## src/rtl/hazard_pkg.sv

```systemverilog
// hazard_pkg: shared encodings, scoreboard entry and match helper
// for the pipeline hazard controller.
package hazard_pkg;

    // Widest register index the scoreboard can hold.
    localparam int HZ_REG_MAX = 8;

    typedef enum logic [1:0] {
        ST_RUN      = 2'b00,
        ST_LU_STALL = 2'b01,
        ST_MEM_WAIT = 2'b10
    } state_e;

    typedef enum logic [1:0] {
        FWD_RF  = 2'b00,
        FWD_WB  = 2'b01,
        FWD_MEM = 2'b10
    } fwd_e;

    localparam logic [HZ_REG_MAX-1:0] REG_ZERO = '0;

    typedef struct packed {
        logic                  valid;
        logic [HZ_REG_MAX-1:0] rs;
        logic [HZ_REG_MAX-1:0] rt;
        logic                  uses_rs;
        logic                  uses_rt;
        logic [HZ_REG_MAX-1:0] dest;
        logic                  reg_write;
        logic                  mem_read;
    } sb_entry_t;

    // Entry e will write register r, and r is not the hardwired zero.
    function automatic logic hz_match(
        sb_entry_t             e,
        logic [HZ_REG_MAX-1:0] r
    );
        return e.valid & e.reg_write &
               (e.dest == r) & (r != REG_ZERO);
    endfunction

endpackage

```

## src/rtl/hazard_sat_counter.sv

```systemverilog
// hazard_sat_counter: enable-driven event counter that sticks
// at all-ones instead of wrapping.
module hazard_sat_counter
    import hazard_pkg::*;
#(
    parameter int CNT_W = 16
) (
    input  logic             clk,
    input  logic             rst,
    input  logic             en_i,
    output logic [CNT_W-1:0] count_o
);

    logic [CNT_W-1:0] cnt_q;
    logic [CNT_W-1:0] cnt_d;
    logic             at_max;

    assign at_max = &cnt_q;

    // Next count: bump on enable unless already saturated.
    always_comb begin
        cnt_d = cnt_q;
        if (en_i && !at_max) begin
            cnt_d = cnt_q + CNT_W'(1);
        end
    end

    // Count register.
    always_ff @(posedge clk or posedge rst) begin
        if (rst) begin
            cnt_q <= '0;
        end else begin
            cnt_q <= cnt_d;
        end
    end

    assign count_o = cnt_q;

endmodule

```

## src/rtl/hazard_controller.sv

```systemverilog
// hazard_controller: load-use stall, branch flush, memory freeze
// and EX operand forwarding for the 5-stage pipeline.
module hazard_controller
    import hazard_pkg::*;
#(
    parameter int REG_W            = 5,
    parameter int CNT_W            = 16,
    parameter bit RF_WRITE_THROUGH = 1'b1
) (
    input  logic             clk,
    input  logic             rst,
    input  logic             id_valid,
    input  logic [REG_W-1:0] id_rs,
    input  logic [REG_W-1:0] id_rt,
    input  logic             id_uses_rs,
    input  logic             id_uses_rt,
    input  logic [REG_W-1:0] id_dest,
    input  logic             id_reg_write,
    input  logic             id_mem_read,
    input  logic             ex_branch_taken,
    input  logic             mem_busy,
    output logic             stall,
    output logic             bubble,
    output logic             flush,
    output logic             freeze,
    output logic [1:0]       fwd_a,
    output logic [1:0]       fwd_b,
    output logic [1:0]       state,
    output logic [CNT_W-1:0] stall_cnt,
    output logic [CNT_W-1:0] flush_cnt
);

    sb_entry_t ex_q;
    sb_entry_t ex_d;
    sb_entry_t mem_q;
    sb_entry_t wb_q;
    sb_entry_t id_ent;
    state_e    state_q;

    logic [HZ_REG_MAX-1:0] rs_x;
    logic [HZ_REG_MAX-1:0] rt_x;
    logic                  lu;
    logic                  freeze_w;
    logic                  flush_w;
    logic                  stall_w;
    fwd_e                  fwd_a_w;
    fwd_e                  fwd_b_w;
    logic                  unused_sb;

    // Register indices widened to the scoreboard field width.
    assign rs_x = HZ_REG_MAX'(id_rs);
    assign rt_x = HZ_REG_MAX'(id_rt);

    // Pack the decoded ID instruction into a scoreboard entry.
    always_comb begin
        id_ent           = '0;
        id_ent.valid     = id_valid;
        id_ent.rs        = rs_x;
        id_ent.rt        = rt_x;
        id_ent.uses_rs   = id_uses_rs;
        id_ent.uses_rt   = id_uses_rt;
        id_ent.dest      = HZ_REG_MAX'(id_dest);
        id_ent.reg_write = id_reg_write;
        id_ent.mem_read  = id_mem_read;
    end

    // Load in EX feeding a source the ID instruction reads.
    assign lu = id_valid & ex_q.mem_read &
                ((id_uses_rs & hz_match(ex_q, rs_x)) |
                 (id_uses_rt & hz_match(ex_q, rt_x)));

    // Reset forces every control output low at once.
    assign freeze_w = mem_busy & ~rst;
    assign flush_w  = ex_branch_taken & ~freeze_w & ~rst;
    assign stall_w  = lu & ~ex_branch_taken &
                      ~freeze_w & ~rst;

    assign stall  = stall_w;
    assign bubble = stall_w;
    assign flush  = flush_w;
    assign freeze = freeze_w;

    // Entry entering EX: squashed on bubble, flush or empty ID.
    always_comb begin
        ex_d = id_ent;
        if (stall_w || flush_w || !id_valid) begin
            ex_d = '0;
        end
    end

    // Shadow scoreboard advances unless memory freezes the pipe.
    always_ff @(posedge clk or posedge rst) begin
        if (rst) begin
            ex_q  <= '0;
            mem_q <= '0;
            wb_q  <= '0;
        end else if (!freeze_w) begin
            ex_q  <= ex_d;
            mem_q <= ex_q;
            wb_q  <= mem_q;
        end
    end

    // Operand selects for the instruction in EX; MEM beats WB.
    always_comb begin
        fwd_a_w = FWD_RF;
        fwd_b_w = FWD_RF;
        if (ex_q.valid && ex_q.uses_rs) begin
            if (hz_match(mem_q, ex_q.rs)) begin
                fwd_a_w = FWD_MEM;
            end else if (!RF_WRITE_THROUGH &&
                         hz_match(wb_q, ex_q.rs)) begin
                fwd_a_w = FWD_WB;
            end
        end
        if (ex_q.valid && ex_q.uses_rt) begin
            if (hz_match(mem_q, ex_q.rt)) begin
                fwd_b_w = FWD_MEM;
            end else if (!RF_WRITE_THROUGH &&
                         hz_match(wb_q, ex_q.rt)) begin
                fwd_b_w = FWD_WB;
            end
        end
    end

    assign fwd_a = fwd_a_w;
    assign fwd_b = fwd_b_w;

    // Sequencing state: memory wait dominates, then load-use.
    always_ff @(posedge clk or posedge rst) begin
        if (rst) begin
            state_q <= ST_RUN;
        end else begin
            unique case (1'b1)
                mem_busy: state_q <= ST_MEM_WAIT;
                stall_w:  state_q <= ST_LU_STALL;
                default:  state_q <= ST_RUN;
            endcase
        end
    end

    assign state = state_q;

    hazard_sat_counter #(
        .CNT_W (CNT_W)
    ) u_stall_cnt (
        .clk     (clk),
        .rst     (rst),
        .en_i    (stall_w),
        .count_o (stall_cnt)
    );

    hazard_sat_counter #(
        .CNT_W (CNT_W)
    ) u_flush_cnt (
        .clk     (clk),
        .rst     (rst),
        .en_i    (flush_w),
        .count_o (flush_cnt)
    );

    // Later-stage source fields are carried only for debug visibility.
    assign unused_sb = ^{wb_q, mem_q};

endmodule

```

## config.mk

```make
export PLATFORM = ihp-sg13g2
export DESIGN_NAME = hazard_controller
export DESIGN_NICKNAME = d
export VERILOG_FILES = /design/src/rtl/hazard_pkg.sv /design/src/rtl/hazard_sat_counter.sv /design/src/rtl/hazard_controller.sv
export SDC_FILE = /design/constraint.sdc
export NUM_CORES = 1
export LEC_CHECK = 0
export BUFFER_PORTS_ARGS = -buffer_cell sg13g2_buf_2
export CAP_MARGIN = 0
export CORE_UTILIZATION = 35
export DETAILED_ROUTE_END_ITERATION = 8
export HOLD_SLACK_MARGIN = 0.15
export PLACE_DENSITY = 0.63
export SYNTH_ARGS = -nofsm -noshare
export SYNTH_HDL_FRONTEND = slang
export SYNTH_HIERARCHICAL = 1
export SYNTH_SLANG_ARGS = --single-unit
```

## constraint.sdc

```tcl
create_clock -name clk -period 4 [get_ports clk]
set_clock_uncertainty 0.1 [all_clocks]
set_input_delay 0.8 -clock clk [delete_from_list [all_inputs] [get_ports clk]]
set_output_delay 0.8 -clock clk [all_outputs]
set_load 0.02 [all_outputs]
```

# Yosys cells after proc, flatten, opt, wreduce, memory -nomap -nowiden
# Index checks and enable logic that the tools add are counted.
dict set report totals {
  input_bits 24
  elab_cells 65
  register_bits 73
  out_inout_bits 42
}
dict set report classes {
  n_addsub 2
  reduce_logical 15
  bitwise_logic 24
  n_eq_ne 4
  n_mux 6
}
# cell count
set ops {}
lappend ops {{adder 16 x 1 -> 16 bit, second input constant} 2}
lappend ops {{AND reduction 16 bit} 2}
lappend ops {{nonzero test 8 bit} 4}
lappend ops {{2-to-1 mux 29 bit} 1}
lappend ops {{bitwise AND 1 bit} 20}
lappend ops {{equality test 8 x 5 -> 1 bit} 2}
lappend ops {{equality test 8 bit} 2}
lappend ops {{2-to-1 mux 2 bit} 4}
lappend ops {{logical AND 1 bit} 4}
lappend ops {{case mux 2 bit (2 select lines)} 1}
lappend ops {{logical NOT 1 bit} 3}
lappend ops {{inverter 1 bit} 3}
lappend ops {{logical OR 1 bit} 2}
lappend ops {{bitwise OR 1 bit} 1}

# Logic depth before layout (Yosys ltp)
# Gate-level depths: netlist of run 1.
dict set report logic_depth {
  ltp_word 12
  mapped_depth 9
}

# By module
# The synthesis of run 1 kept the hierarchy.
# module seq_area_each_um2 area_per_inst_um2 n_inst cells_per_inst
set by_module_without_submodules {}
lappend by_module_without_submodules {hazard_sat_counter 783.8 1389.8 2 75}
lappend by_module_without_submodules {hazard_controller 1420.7 2676.2 1 136}

# Worst setup path before layout of run 1
# No wires, ideal clock.
dict set report synth_path {
  kind {input -> output}
  from {input port id_valid}
  to {output port stall}
  cell_stages 5
  path_buffers 1
  path_slack_ps 1548
  t_arrival_ps 1552
  path_cell_list {nor2b_1 > nand4_1 > nor4_2 > or2_2 > buf_1}
}
dict set report synth_via {
  elab_chain_cells 5
}
# item line
set synth_rtl {}
lappend synth_rtl {{start, declared} hazard_controller.sv:12} ;# input logic id_valid,
lappend synth_rtl {{bitwise AND 1 bit (2 in a row)} hazard_controller.sv:68} ;# assign lu = id_valid & ex_q.mem_read &
lappend synth_rtl {{bitwise AND 1 bit (2 in a row)} hazard_controller.sv:75} ;# assign stall_w = lu & ~ex_branch_taken &
lappend synth_rtl {{bitwise AND 1 bit} hazard_controller.sv:76} ;# ~freeze_w & ~rst;
lappend synth_rtl {{end, declared} hazard_controller.sv:22} ;# output logic stall,
# No other way between the ends.

# Final worst setup path of run 1
dict set report layout_path {
  from {input port rst}
  to {output port stall}
}
dict set report layout_via {
  elab_chain_cells 5
}
# item line
set layout_rtl {}
lappend layout_rtl {{start, declared} hazard_controller.sv:11} ;# input logic rst,
lappend layout_rtl {{inverter 1 bit *} {hazard_controller.sv:73, hazard_controller.sv:76}}
lappend layout_rtl {{bitwise AND 1 bit} hazard_controller.sv:73} ;# assign freeze_w = mem_busy & ~rst;
lappend layout_rtl {{inverter 1 bit} hazard_controller.sv:76}
lappend layout_rtl {{bitwise AND 1 bit} hazard_controller.sv:75}
lappend layout_rtl {{bitwise AND 1 bit *} hazard_controller.sv:76}
# Every way passes the cells marked *; elsewhere a longest branch is shown, timed or not.

==> implementation parameters, run 1 <==
Parameter                              Value

Clock tree
  PostCTS Resize Cnt ... 0
  CTS tree ... built
  Clk Tree Root Cell ... buf_4
  Number of hold buffers added after CTS ... 0
  Clock slew seen by the registers of the worst setup and hold paths ... 0.03 ns
  Setup repair bufs after CTS ... 0
  Number of levels the H-tree was split into ... 4
  Number of buffers created by CTS ... 17
  Count of clock tree sinks ... 61
  Clock insertion delay at the later pin of the skew report ... 0.32 ns
  Maximum clock insertion buffer count ... 2

Critical path
  Library cell appearing most often on the critical path ... buf_2
  R2R depth ... 8
  Kind of capture point of the worst setup path ... output pin
  Maximum fanout count along the critical path ... 7
  Critical path data arrival time ... around 1.7 ns
  Worst setup path category ... input pin to output pin
  Data required time at the worst endpoint ... 3.10 ns
  Highest-delay cell along the critical path ... nor4_2
  Startpoint Class ... input pin
  Crit-path max cell delay ... about 0.22 ns
  Critical path cell sequence ... buf_2 > nor2_1 > nand4_1 > nor4_2 > or2_2 > buf_2

Timing
  Achievable Freq ... 0.3828 GHz
  Unrepaired setup endpoints after global routing ... false
  Number of max-fanout violations in the final report ... 1
  Final critical-path share of the clock period ... 65.31%
  Hold violation count in the final report ... 0
  Final Max Tran Viols ... 0
  Post-layout minimum cycle time ... 2.612 ns
  Final TNS setup ... 0 ns
  Final setup vio count ... 0
  Measured slew at the worst slew-check pin ... 0.4053 ns
  Relative slew slack ... 83.83%

Power and ir drop
  Max rail drop VDD ... approximately 0.0023 V
  Overall Power ... 0.001534 W
  Total leakage power ... ~570 nW
  Power density relative to cell area ... ~240 nW/µm²

Synth
  Syn_area_per_cell ... about 19 µm²
  Largest cells by area after synthesis ... dfrbpq_1 (55%), xnor2_1 (6.4%), a21o_1 (5.1%)
  Yosys synthesis warning count ... 5
  Netlist area before placement ... 5456 µm²
  Area fraction in compound gates after synthesis ... between 8 and 9%
  Post-synthesis share of cell area spent on and, or, nand and nor gates ... between 20% and 30%
  Main combinational cell family by area after synthesis ... simple AND/OR/NAND/NOR gates
  Register bit count reported by yosys ... 61
  XOR/XNOR Fraction of Synth Area ... between 7 and 8%
  Fraction of the yosys area taken by sequential cells ... 54.77%
  Yosys top cell area share ... 54.77%
  Proportion of synthesized area in mux cells ... between 4 and 5%
  Cell accounting for the most synthesized area ... dfrbpq_1
  Number of different library cells in the post-synthesis netlist ... 29
  Cell count after synthesis ... 286
  Top_reg_cell synth ... dfrbpq_1

GRT
  Number of antenna violations at the first check in global routing ... 0
  Wire length of the first global-routing pass ... 16120 µm
  Overall overflow remaining after global route ... 0
  Maximum number of pins on one net before global-route repair ... 17
  Number of global-route vias before repair ... between 2k and 2.5k
  Aggregate global-route resource usage ... 5.579%

Detailed routing
  Count of unresolved DRC violations after routing ... 0
  Total via count after detailed routing ... 2186
  Wirelength per Cell ... 26.82 µm
  Avg Vias per Cell ... 5.829
  Antenna viol nets, final ... 0
  DRC violation total after the first TritonRoute iteration ... 99
  Routed Wire Length ... 10060 µm
  First-pass iteration count of the detailed router ... 4

Cells and area
  Net count, final ... between 300 and 400
  Leading cell types in the layout, fill and taps excluded ... buf_2 (63), dfrbpq_1 (61), xnor2_1 (24), inv_1 (23), a21o_1 (22)
  Area taken by multi-input logic gates ... 2230 µm²
  Diode count ... 0
  Area Overhead vs Synth ... 17.86%
  Commonest non-fill, non-tap cell in the layout ... buf_2
  Share of cells above drive strength 1 ... 24.27%
  Register Area ... between 2000 and 3000 µm²
  Total of fill cells in the finished design ... 912

Floorplanning
  Die Outline Area ... 25550 µm²
  Row count ... 32
  Tapcells inserted ... 0
  Effective utilization at floorplan ... 36.28%
  Horizontal die dimension ... 159.9 µm
  Area of the core region ... between 15000 and 20000 µm²
  Chip height ... 159.9 µm
  Boundary pin count ... 66

Outcome
  Failing checks ... fanout limit
  Run status ... finished with violations

Run
  Maximum capacitance violations ... 0

Min path
  Number of cells traversed by the worst hold path ... 1
  Class of the tightest hold or removal check ... flip-flop to flip-flop

Placement
  Estimated wirelength of the detail-placed design ... 7832 µm
  Count of port buffers added during placement ... 63
  Routability cong. ... 0.5061
==> critical path: cells and delay by family <==
| kind | cells | cell delay (ns) |
|---|---|---|
| simple gates | 4 | 0.71 |
| buf+inv | 2 | 0.20 |
==> path summary, 6_finish.rpt <==
check / startpoint / end / slack (ns)
worst max-delay path: rst / stall / 1.39
worst min-delay path: u_flush_cnt/count_o[10] / u_flush_cnt/count_o[10] / 0.19
worst max register to register: ex_q[28] / u_stall_cnt/count_o[14] / 2.01
worst min register to register: u_flush_cnt/count_o[10] / u_flush_cnt/count_o[10] / 0.19
max in group asynchronous: rst / ex_q[15] / 2.55
min in group asynchronous: rst / u_flush_cnt/count_o[0] / 0.65
==> cell families after synthesis <==
group | count (synthesis)
AOI/OAI and AO/OA | 40
buffers and inverters | 30
and+or+nand+nor | 110
other | 1
DFF | 61
xor gates and xnor gates | 30
muxes | 14
==> sequential cells by signal, summed over array words and instances (netlist names) <==
| signal | cells |
|---|---|
| ex_q | 20 |
| mem_q | 7 |
| u_flush_cnt/count_o | 16 |
| u_stall_cnt/count_o | 16 |
| state | 2 |
==> synth_stat cells, drive strengths merged (9+ instances only) <==
cell    count
inv        20
and2       21
nor2        9
dfrbpq     61
nand3      11
nor3       19
nor4       10
mux2       14
nand4      10
nand2      15
a21o       22
a21oi      15
buf        10
xnor2      24
==> power breakdown <==
group	total, W	internal (W)	switching [W]
clock network	0.000472	0.000302	0.000169
registers	0.000919	0.000882	0.0000370
logic	0.000142	0.0000630	0.0000794
total	0.00153	0.00125	0.000286
==> per-layer routing <==
| layer | GRT usage (%) | share of wire (%) | up-vias | wire length (µm) |
|---|---|---|---|---|
| Metal3 | 8.774 | 43 | 8 | 4329 |
| Metal1 | - | - | 1201 | - |
| Metal5 | 0 | 0 | - | 0 |
| Metal2 | 14.18 | 57 | 977 | 5710 |
| Metal4 | 0 | 0.18 | 0 | 18 |
==> stage by stage <==
stage / hold slack (ns) / instance area (µm²) / setup slack [ns] / utilization (%) / std cells
after floorplan: 0.1836 / 5463 / 1.548 / - / 287
after global placement: 0.1840 / 6022 / 1.415 / 40.05 / 355
after detailed placement: 0.1844 / 6022 / 1.319 / 40.05 / 355
after CTS: 0.1937 / 6430 / 1.375 / 42.76 / 375
after global routing: 0.2089 / 6430 / 1.308 / 42.76 / 375
final: 0.1935 / 6430 / 1.388 / 42.76 / 375
==> layout make-up <==
| type | instances | share of cell area (%) |
|---|---|---|
| timing repair buffer | 78 | 10.58 |
| inverter | 20 | 1.693 |
| clock buffer | 17 | 6.095 |
| clock inverter | 3 | 0.2540 |
| sequential | 61 | 46.47 |
| tie | 2 | 0.2257 |
| multi-input combinational | 194 | 34.68 |
Note: power is estimated with default switching activity, not from simulation.
==> run 2: changes to the inputs <==
- PLACE_DENSITY: 0.63 -> 0.66
- clock period: 4 -> 2.4 ns (I/O delays scaled with it)
==> implementation parameters, run 2 (synthesized netlist as in run 1, its figures left out) <==
Parameter                              Value

Detailed routing
  First-pass iteration count of the detailed router ... 5 (+1)
  Routed Wire Length ... 10220 µm (+1.6%)
  Antenna viol nets, final ... 0 (unchanged)
  Count of unresolved DRC violations after routing ... 0 (unchanged)
  Wirelength per Cell ... 26.82 µm (about the same)
  Total via count after detailed routing ... 2241 (+2.5%)
  Avg Vias per Cell ... 5.882 (+0.90%)
  DRC violation total after the first TritonRoute iteration ... 142 (+43%)

Floorplanning
  Boundary pin count ... 66 (unchanged)
  Area of the core region ... 15040 µm² (unchanged)
  Chip height ... 159.9 µm (unchanged)
  Die Outline Area ... 25550 µm² (unchanged)
  Effective utilization at floorplan ... 36.28% (unchanged)
  Row count ... 32 (unchanged)
  Horizontal die dimension ... 159.9 µm (unchanged)
  Tapcells inserted ... 0 (unchanged)

Min path
  Class of the tightest hold or removal check ... flip-flop to flip-flop
  Worst min-delay path startpoint ... u_flush_cnt/count_o[10]
  Destination of the worst hold path ... u_flush_cnt/count_o[10]
  Number of cells traversed by the worst hold path ... 1 (unchanged)

Timing
  Achievable Freq ... 0.4369 GHz
  Unrepaired setup endpoints after global routing ... false
  Final hold slack ... 0.1909 ns (-0.002613 ns)
  Post-layout minimum cycle time ... 2.289 ns
  Final TNS setup ... 0 ns (unchanged)
  Final setup vio count ... 0 (unchanged)
  Relative slew slack ... 83.97% (+0.14 points)
  Number of max-fanout violations in the final report ... 1 (unchanged)
  Measured slew at the worst slew-check pin ... 0.4019 ns (-0.003445 ns)
  Final Max Tran Viols ... 0 (unchanged)
  Final critical-path share of the clock period ... between 90% and 100%
  Hold violation count in the final report ... 0 (unchanged)

GRT
  Number of antenna violations at the first check in global routing ... 0 (unchanged)
  Aggregate global-route resource usage ... 5.798% (+0.22 points)
  Wire length of the first global-routing pass ... 16290 µm (+1.0%)
  Maximum number of pins on one net before global-route repair ... 17 (unchanged)
  Overall overflow remaining after global route ... 0 (unchanged)
  Number of global-route vias before repair ... 2381 (-1.0%)

Cells and area
  Diode count ... 0 (unchanged)
  Register containing the most flip-flops in the final layout ... ex_q
  Commonest non-fill, non-tap cell in the layout ... buf_2
  Share of cells above drive strength 1 ... 24.15% (-0.12 points)
  Net count, final ... 404 (+1.5%)
  Final non-filler cell area ... 6485 µm² (+0.85%)
  Area Overhead vs Synth ... 18.86%
  End-of-flow core utilization ... 43.12% (+0.36 points)
  Leading cell types in the layout, fill and taps excluded ... buf_2 (64), dfrbpq_1 (61), xnor2_1 (24), inv_1 (23), a21o_1 (22)
  Largest register FFs ... 20 (unchanged)
  Total of fill cells in the finished design ... 916 (+0.44%)

Critical path
  Start of the worst register-to-register path ... ex_q[1]
  Critical path data arrival time ... 1.71 ns (about the same)
  Launch point of the critical path ... mem_busy
  Worst R2R Setup Slack ... 0.61 ns (-1.40 ns)
  R2R depth ... 9 (+1)
  Maximum fanout count along the critical path ... 7 (unchanged)
  Kind of capture point of the worst setup path ... output pin
  Worst setup path category ... input pin to output pin
  Startpoint Class ... input pin
  Worst flop-to-flop path endpoint ... u_stall_cnt/count_o[14]
  Data required time at the worst endpoint ... 1.82 ns (-1.28 ns)

Clock tree
  Clock insertion delay at the later pin of the skew report ... 0.33 ns (about the same)
  Number of buffers created by CTS ... 17 (unchanged)
  Clk Tree Root Cell ... buf_4
  Maximum clock insertion buffer count ... 2 (unchanged)
  Count of clock tree sinks ... 61 (unchanged)
  Number of levels the H-tree was split into ... 4 (unchanged)
  Clock slew seen by the registers of the worst setup and hold paths ... 0.03 ns (about the same)
  CTS tree ... built

Placement
  Estimated wirelength of the detail-placed design ... 8136 µm (+3.9%)
  Count of port buffers added during placement ... 63 (unchanged)
  Routability cong. ... 0.5103 (+0.83%)
  Total cell area at the placement stage ... 6051 µm² (+0.48%)

Outcome
  Failing checks ... fanout limit
  Run status ... finished with violations

Power and ir drop
  Max rail drop VDD ... 0.003002 V (+31%)
  Total leakage power ... 567.6 nW (-1.0%)
  Overall Power ... 0.002569 W (+67%)
  Power density relative to cell area ... 396.2 nW/µm² (+66%)

Run
  Maximum capacitance violations ... 0 (unchanged)
==> run 2: final cells by class <==
type                    count  area, µm²  share of cell area [%]
inverters                  20      108.9                   1.679
multi-input cells         194       2230                   34.39
tie cells                   2      14.52                  0.2238
clock buffers              17      391.9                   6.044
repair buffers             84      734.8                   11.33
flip-flops and latches     61       2988                   46.08
clock inverters             3      16.33                  0.2518
==> run 2: stage by stage <==
stage	setup slack [ns]	instances
2_1_floorplan	0.3456	287
3_3_place_gp	0.2634	359
3_5_place_dp	0.2124	359
4_1_cts	0.06207	380
5_1_grt	0.008406	381
6_report	0.1111	381
==> run 2: metal layers <==
layer / GRT usage [%] / wire length (µm) / share of wire [%] / vias to the layer above
Metal5: 0 / 0 / 0 / -
Metal4: 0.05326 / 117 / 1.1 / 0
Metal2: 14.70 / 5651 / 55 / 999
Metal1: - / - / - / 1215
Metal3: 9.112 / 4449 / 44 / 27
==> run 2: worst max-delay path by stage <==
stage | end | slack [ns] | depth (start not counted)
4_1_cts | bubble | 0.06 | 7
2_1_floorplan | u_stall_cnt/count_o[12] | 0.35 | 9
5_1_grt | bubble | 0.008 | 8
3_5_place_dp | u_stall_cnt/count_o[13] | 0.21 | 9
6_report | bubble | 0.11 | 8
3_3_place_gp | u_stall_cnt/count_o[12] | 0.26 | 9
==> run 2: power by group <==
group | switching, W | internal, W | total [W]
Sequential | 0.0000598 | 0.00147 | 0.00153
Clock | 0.000295 | 0.000505 | 0.000801
Combinational | 0.000131 | 0.000107 | 0.000238
==> run 2: worst max-delay path: stages <==
cell	delay [ns]
dlygate4sd3_1	0.36
buf_2	0.08
nor2_1	0.10
nand4_1	0.11
buf_2	0.11
nor4_2	0.18
or2_2	0.17
buf_2	0.12
==> run 2: what timing repair did <==
action / CTS / global route
setup buffers: 0 / 1
hold buffers: 1 / 0
gates resized for setup: 0 / 0
endpoints found under the hold margin: 1 / 0
setup endpoints to repair: 0 / 2
